[src/rtl/vga_draw_scheduler.sv]
// Sequences up to three VGA draw units (clear, tile, sprite) once per frame, handing
// the shared bus grant directly from one enabled unit to the next with a per-unit watchdog.
module vga_draw_scheduler #(
  parameter logic [16:0] TIMEOUT_CYCLES = 17'd70000
) (
  input  logic       clk,
  input  logic       reset,
  input  logic       frame_tick,
  input  logic [2:0] unit_mask,
  input  logic [2:0] unit_done,
  input  logic       err_clr,
  output logic [2:0] unit_start,
  output logic [2:0] unit_grant,
  output logic       busy,
  output logic       frame_done,
  output logic       overrun,
  output logic       timeout_err,
  output logic [1:0] timeout_unit,
  output logic [1:0] state_dbg
);

  // Handshake: unit_start is a one-cycle pulse; the granted unit answers with a one-cycle
  // unit_done pulse on its own bit, accepted only while the scheduler waits on that unit.
  typedef enum logic [1:0] {IDLE = 2'd0, START = 2'd1, WAIT = 2'd2, FDONE = 2'd3} state_t;

  state_t      state, state_n;
  logic [2:0]  mask_q, mask_n;
  logic [1:0]  idx, idx_n;
  logic [16:0] timer, timer_n;
  logic [2:0]  first_new, first_next;
  logic        done_hit, tmo_hit;
  logic [2:0]  idx_onehot;

  // Returns {found, index} of the lowest set bit of m at position lo or above.
  function automatic logic [2:0] first_from(input logic [2:0] m, input int lo);
    logic       found;
    logic [1:0] n;
    found = 1'b0;
    n     = 2'd0;
    for (int k = 2; k >= 0; k--) begin
      if (m[k] && k >= lo) begin
        found = 1'b1;
        n     = 2'(k);
      end
    end
    return {found, n};
  endfunction

  assign first_new  = first_from(unit_mask, 0);
  assign first_next = first_from(mask_q, int'(idx) + 1);
  assign done_hit   = (state == WAIT) && unit_done[idx];
  // A done pulse on the final allowed cycle wins over the watchdog.
  assign tmo_hit    = (state == WAIT) && (timer == TIMEOUT_CYCLES - 17'd1) && !unit_done[idx];

  always_comb begin
    state_n = state;
    mask_n  = mask_q;
    idx_n   = idx;
    timer_n = timer;
    case (state)
      IDLE: begin
        if (frame_tick) begin
          mask_n = unit_mask;
          if (first_new[2]) begin
            state_n = START;
            idx_n   = first_new[1:0];
          end else begin
            state_n = FDONE;
          end
        end
      end
      START: begin
        timer_n = 17'd0;
        state_n = WAIT;
      end
      WAIT: begin
        timer_n = timer + 17'd1;
        if (done_hit || tmo_hit) begin
          if (first_next[2]) begin
            state_n = START;
            idx_n   = first_next[1:0];
          end else begin
            state_n = FDONE;
          end
        end
      end
      FDONE: state_n = IDLE;
      default: state_n = IDLE;
    endcase
  end

  always_ff @(posedge clk) begin
    if (reset) begin
      state        <= IDLE;
      mask_q       <= 3'd0;
      idx          <= 2'd0;
      timer        <= 17'd0;
      overrun      <= 1'b0;
      timeout_err  <= 1'b0;
      timeout_unit <= 2'd0;
    end else begin
      state       <= state_n;
      mask_q      <= mask_n;
      idx         <= idx_n;
      timer       <= timer_n;
      overrun     <= (frame_tick && state != IDLE) || (overrun && !err_clr);
      timeout_err <= tmo_hit || (timeout_err && !err_clr);
      if (tmo_hit) timeout_unit <= idx;
    end
  end

  assign idx_onehot = 3'b001 << idx;
  assign unit_start = (state == START) ? idx_onehot : 3'b000;
  assign unit_grant = (state == START || state == WAIT) ? idx_onehot : 3'b000;
  assign busy       = (state != IDLE);
  assign frame_done = (state == FDONE);
  assign state_dbg  = state;

endmodule

[config.mk]
export PLATFORM = asap7
export DESIGN_NAME = vga_draw_scheduler
export DESIGN_NICKNAME = d
export VERILOG_FILES = /design/src/rtl/vga_draw_scheduler.sv
export SDC_FILE = /design/constraint.sdc
export NUM_CORES = 1
export LEC_CHECK = 0
export BUFFER_PORTS_ARGS = -buffer_cell BUFx2_ASAP7_75t_R
export CORE_MARGIN = 1
export CORE_UTILIZATION = 60
export CORNER = BC
export CTS_CLUSTER_SIZE = 8
export DETAILED_ROUTE_END_ITERATION = 7
export PLACE_DENSITY = 0.92
export SLEW_MARGIN = 20
export SYNTH_ARGS = -nofsm -noshare
export SYNTH_HDL_FRONTEND = slang
export SYNTH_SLANG_ARGS = --single-unit
[constraint.sdc]
# times in ps, capacitances in fF
create_clock -name clk -period 520 [get_ports clk]
set_clock_uncertainty 15 [all_clocks]
set_input_delay 26 -clock clk [delete_from_list [all_inputs] [get_ports clk]]
set_output_delay 26 -clock clk [all_outputs]
set_load 1 [all_outputs]
==> results.cfg, run 1 <==
[pwr]
comb_power_share = 0.222
internal_power_mw = 0.122
p_sw_frac = 0.289
power.switching_mw = 0.0494
vdd_drop_max_uv = 2410
p_total_mw = 0.171
power_density_nw_per_um2 = 6520
pwr-share-seq = 0.517
power.leakage_nw = 15.8
power_frac_clock = 0.261

[route]
dr_wl_m4_um = 45
top_layer = M5
drt_first_pass_iters = 4
wl_m3_um = 197
drt-wirelength-per-cell_um = 1.59
postRouteAntennaNets = 0
drt-initial-drc-count = 33
vias_per_cell = 6.77
wl_um = 414
vias = 1759
wl_m2_um = 157
drcViolationCount = 0

[clock_network]
clock_path_buffers = 2
cts_tree = built
clock-sinks = 27
cts.htree.levels = 1
cts_resized = 0
cts_buffers = 3
insertion_delay_ps = 38
clk_pin_slew_ps = 34
clockRootBuffer = BUFx2

[timing]
max_freq_mhz = 3470
fin_crit_sh = 0.554
worst_slew_pin_slew_ps = 84.0
setup_viol = 0
hold_viol_final = 0
drv_slew = 0
rsz0062_at_grt = false
period_needed_ps = 288
fin_tns_setup_ps = 0
setup_slack_ps = 232
slew_headroom = 0.737

[global_routing]
grt_pass1_wl_um = 703
grt_use_total = 0.0798
grt_max_degree = 18
grt_pass1_vias = 1609
grt-ovfl-total = 0

[placed_design]
dp_hpwl_um = 301
place_congestion = 0.538
preCtsSetupSlack_ps = 251
io_buffers = 23

[final_layout]
fillers = 188
n_antenna_cell = 0
nets = 227
area_growth_pct = 13.5
final_core_util = 0.719
drive_above_1_share = 0.319

[synth]
synth_warnings = 1
syn_nets = 203
synth_flop_cell = DFFHQNx1
synth-seq-cells = 27
synthCells = 193
async_reset_ff_frac = 0
ys_seq_area_frac = 0.340
synth_top_area_cell = DFFHQNx1
synth_area_leaders = DFFHQNx1 34%, NOR2x1 6.8%, OR3x1 6.0%
synth_top_area_share = 0.340
synth.distinct_cells = 28
syn_area_um2 = 23.2
avgSynthCellArea_um2 = 0.120

[critical_path]
crit_family = simple AND/OR/NAND/NOR gates
critPathCapture = unit_grant[2]
cp_common_cell = NAND2x1
r2r_end = timer[16]$_SDFFE_PP0P_
cp-startpoint = state_dbg[0]$_SDFFE_PP0P_
ff2ff_path_depth = 5
path_buf_inv = 2
crit_slowest_cell = DFFHQNx1
end_kind = output port
critical_path_peak_fanout = 11
crit_type = flip-flop to output port
crit_arrival_ps = 247
cp.required_ps = 479
max_stage_delay_ps = 68
path_depth = 5
startpoint_type = flip-flop
crit_chain = INVx1 > NAND2x1 > NAND2x1 > AND2x2 > BUFx2
r2r_slack_ps = 241
rr_startpoint = state_dbg[0]$_SDFFE_PP0P_

[floorplan]
rows = 22
start_util = 0.633
core_um2 = 36.6
fp.dieH_um = 8.21
fp.dieW_um = 8.21
dieArea_um2 = 67.4
boundaryPins = 24

[flow_run]
maxCapViolCount = 0

[run_status]
outcome = completed

[hold_path]
min_path_type = input port to flip-flop
flip-flops by register name, indices dropped and copies added (netlist names):
register	flops
timeout_err	1
timeout_unit	2
timer	17
state_dbg	2
overrun	1
idx	2
mask_q	2
metal layers:
layer,global-route usage,vias to the layer above
M1,-,716
M2,0.175,920
M3,0.159,103
M4,0.0338,20
M5,0.0232,0
M6,0,0
M7,0,-
stage by stage:
step	cells	hold WS (ps)	cell area (um2)
2_1_floorplan	193	20.7	23.2
6_report	260	2.00	26.3
3_3_place_gp	252	34.6	25.5
5_1_grt	260	0.489	26.3
3_5_place_dp	252	34.8	25.5
4_1_cts	260	1.23	26.3
cell usage after synthesis, types with 6 or more instances:
| library cell | n |
|---|---|
| AOI21x1 | 9 |
| NAND2x1 | 12 |
| AND2x2 | 9 |
| OA21x2 | 12 |
| NOR2x1 | 18 |
| DFFHQNx1 | 27 |
| OR4x1 | 7 |
| OR3x1 | 16 |
| BUFx2 | 8 |
| INVx1 | 27 |
| OA211x2 | 7 |
| AO21x1 | 6 |
| AND3x1 | 10 |
cell families after synthesis:
kind of cell           after synthesis  share of synthesized area
AND/OR/NAND/NOR                     85                      0.347
AO/OA/AOI/OAI                       45                      0.230
buffers and inverters               35                     0.0762
flip-flops                          27                      0.340
XOR/XNOR                             1                    0.00693
final cells by class:
class | instances | area [um2] | share of cell area
flip-flops and latches | 27 | 7.87 | 0.300
repair buffers | 27 | 1.97 | 0.0749
clock buffers | 4 | 0.452 | 0.0172
well taps | 44 | 1.28 | 0.0488
inverters | 27 | 1.18 | 0.0449
multi-input cells | 131 | 13.5 | 0.514
layout by cell type (no fill, tap or decap), drive strengths merged, types with 4 or more instances in the layout:
cell type / count
BUF: 31
INV: 27
DFFHQN: 27
NOR2: 18
OR3: 18
NAND2: 12
OA21: 12
AND3: 10
AND2: 9
AOI21: 9
OR4: 9
OA211: 7
AO21: 6
OR5: 4
how the worst min path moves through the flow:
stage	from	endpoint	slack [ps]	cells past startpoint
final	frame_tick	overrun$_SDFF_PP0_	2	3
after global routing	frame_tick	state_dbg[1]$_SDFFE_PP0P_	0.5	3
after CTS	frame_tick	overrun$_SDFF_PP0_	1	3
after detailed placement	timer[3]$_SDFFE_PP0P_	timer[3]$_SDFFE_PP0P_	35	2
after global placement	err_clr	timeout_err$_SDFF_PP0_	35	3
after floorplan	err_clr	timeout_err$_SDFF_PP0_	21	2
worst min-delay path: stages:
cell and delay [ps]:
BUFx2 15, AO22x1 15, AND2x2 13
power groups by stage:
stage / logic (mW) / clock network (mW) / registers [mW]
4_1_cts: 0.0379 / 0.0449 / 0.0885
3_5_place_dp: 0.0371 / 0 / 0.0916
5_1_grt: 0.0399 / 0.0467 / 0.0890
2_1_floorplan: 0.0332 / 0 / 0.0881
6_report: 0.0381 / 0.0446 / 0.0886
3_3_place_gp: 0.0371 / 0 / 0.0915
what timing repair did:
item	in CTS	in global routing
setup buffers	0	0
hold endpoints to repair	13	0
hold buffers	4	0
Note: power is estimated with default switching activity, not from simulation.
==> run 2, diff against run 1 <==
--- a/config.mk
+++ b/config.mk
@@ -7,11 +7,11 @@
 export LEC_CHECK = 0
 export BUFFER_PORTS_ARGS = -buffer_cell BUFx2_ASAP7_75t_R
 export CORE_MARGIN = 1
-export CORE_UTILIZATION = 60
+export CORE_UTILIZATION = 52
 export CORNER = BC
 export CTS_CLUSTER_SIZE = 8
 export DETAILED_ROUTE_END_ITERATION = 7
-export PLACE_DENSITY = 0.92
+export PLACE_DENSITY = 0.85
 export SLEW_MARGIN = 20
 export SYNTH_ARGS = -nofsm -noshare
 export SYNTH_HDL_FRONTEND = slang
==> constraint.sdc (replaced) <==
# times in ps, capacitances in fF
create_clock -name clk -period 250 [get_ports clk]
set_clock_uncertainty 15 [all_clocks]
set_input_delay 12.5 -clock clk [delete_from_list [all_inputs] [get_ports clk]]
set_output_delay 12.5 -clock clk [all_outputs]
set_load 1 [all_outputs]
==> run 2 against run 1 <==
Critical path depth is the same; sequential share of layout area shrank 1.6 points; sequential power grew 100%; clock power grew 110%; combinational power grew 150%; routed wire length grew 5.3%; hold slack lost 0.85 ps; critical path type unchanged.
==> results.cfg, run 2 (synthesis gave the netlist of run 1 again) <==
[floorplan]
rows = 24
fp.dieH_um = 8.67
start_util = 0.538
dieArea_um2 = 75.2
fp.dieW_um = 8.67
boundaryPins = 24
core_um2 = 43.0

[pwr]
power.leakage_nw = 17.1
power_frac_clock = 0.260
internal_power_mw = 0.261
p_sw_frac = 0.293
power.switching_mw = 0.108
power_density_nw_per_um2 = 13300
pwr-share-seq = 0.486
vdd_drop_max_uv = 3100
comb_power_share = 0.254

[clock_network]
insertion_delay_ps = 39
cts_tree = built
clock_path_buffers = 2
clk_pin_slew_ps = 36
cts_buffers = 3
clock-sinks = 27
clockRootBuffer = BUFx2
cts.htree.levels = 1
cts_setup_buffers = 0

[run_status]
outcome = completed

[route]
drcViolationCount = 0
drt_first_pass_iters = 3
drt-wirelength-per-cell_um = 1.55
drt-initial-drc-count = 35
wl_um = 436
vias = 1819
postRouteAntennaNets = 0
vias_per_cell = 6.47

[global_routing]
use_m4 = 0.0292
grt_pass1_wl_um = 715
grt_max_degree = 18
gr-usage-m3 = 0.152
grt_use_total = 0.0717
grt-ovfl-total = 0
gr-max-usage-layer = M3
use_m2 = 0.143
grt_pass1_vias = 1717

[final_layout]
nets = 244
n_antenna_cell = 0
design_area_um2 = 27.7
area_growth_pct = 19.7
regMostFlops = timer
drive_above_1_share = 0.369
final_cell_mix = 41 x BUFx2, 27 x INVx1, 27 x DFFHQNx1
largest_reg_flops = 17
final_common_cell = BUFx2
final_cells = 281
fillers = 225

[timing]
rsz0062_at_grt = false
max_freq_mhz = 4180
fin_crit_sh = 0.956
fin_tns_setup_ps = 0
hold_viol_final = 0
setup_viol = 0
whs_ps = 1.14
period_needed_ps = 239
drv_slew = 0
slew_headroom = 0.735
worst_slew_pin_slew_ps = 84.8

[critical_path]
crit_slowest_cell = DFFHQNx1
crit_family = simple AND/OR/NAND/NOR gates
crit_chain = BUFx3 > NAND2x1 > NAND2x1 > AND3x1 > BUFx2
startpoint_type = flip-flop
max_stage_delay_ps = 60
crit_type = flip-flop to output port
ff2ff_path_depth = 5
r2r_end = timer[16]$_SDFFE_PP0P_
path_buf_inv = 2
rr_startpoint = timer[2]$_SDFFE_PP0P_
r2r_slack_ps = 14
cp_common_cell = NAND2x1
crit_arrival_ps = 212
end_kind = output port
cp.required_ps = 223
critical_path_peak_fanout = 10

[hold_path]
holdPathStages = 4
hold_start = reset
worstHoldEndpoint = timer[5]$_SDFFE_PP0P_
min_path_type = input port to flip-flop

[placed_design]
dp_hpwl_um = 311
io_buffers = 23
place_congestion = 0.534
dp.cells = 262
dpl_cell_area_um2 = 26.2

[flow_run]
maxCapViolCount = 0
-- run 2: cell types whose count changed in the layout (fill, tap and decap cells not counted), sizes merged --
cell  before  now
BUF       31   48
-- run 2: tightest hold or removal path, cell delays in order --
cell     delay [ps]
BUFx2            10
BUFx2            13
BUFx2            24
AOI21x1           9
-- run 2: what timing repair did --
item	4_1_cts	5_1_grt
resized for setup	0	0
hold buffers	15	0
endpoints found under the hold margin	16	0
endpoints found under the setup margin	0	0
-- run 2: worst max-delay path by stage --
stage                                   to                 startpoint  cells past startpoint
floorplan           timer[16]$_SDFFE_PP0P_      timer[0]$_SDFFE_PP0P_                      5
global placement    timer[16]$_SDFFE_PP0P_      timer[2]$_SDFFE_PP0P_                      5
detailed placement  timer[16]$_SDFFE_PP0P_      timer[2]$_SDFFE_PP0P_                      5
CTS                          unit_grant[0]  state_dbg[1]$_SDFFE_PP0P_                      5
global route                 unit_grant[0]  state_dbg[1]$_SDFFE_PP0P_                      5
finish                       unit_grant[1]  state_dbg[1]$_SDFFE_PP0P_                      5
-- run 2: layout make-up --
type | instances | area [um2] | area share
clock buffers | 4 | 0.452 | 0.0163
well taps | 48 | 1.40 | 0.0505
inverters | 27 | 1.18 | 0.0426
flip-flops and latches | 27 | 7.87 | 0.284
multi-input cells | 131 | 13.5 | 0.488
repair buffers | 44 | 3.30 | 0.119
-- run 2: through the flow --
stage | setup slack (ps) | power [mW] | util
3_5_place_dp | 18.1 | 0.272 | 0.608
6_report | 10.9 | 0.369 | 0.644
5_1_grt | 3.05 | 0.378 | 0.644
3_3_place_gp | 21.4 | 0.272 | 0.608
4_1_cts | 10.0 | 0.369 | 0.644
2_1_floorplan | 8.69 | 0.252 | -
-- run 2: power groups by stage --
stage / clock network (mW) / registers (mW) / logic [mW]
CTS: 0.0961 / 0.179 / 0.0934
global placement: 0 / 0.185 / 0.0865
detailed placement: 0 / 0.186 / 0.0867
finish: 0.0958 / 0.179 / 0.0939
global route: 0.100 / 0.180 / 0.0975
floorplan: 0 / 0.183 / 0.0691
-- run 2: routing by layer --
| layer | vias to the layer above | wire length, um |
|---|---|---|
| M4 | 11 | 36 |
| M3 | 91 | 220 |
| M1 | 750 | - |
| M2 | 967 | 169 |
| M7 | - | 0 |
| M6 | 0 | 0 |
| M5 | 0 | 10 |
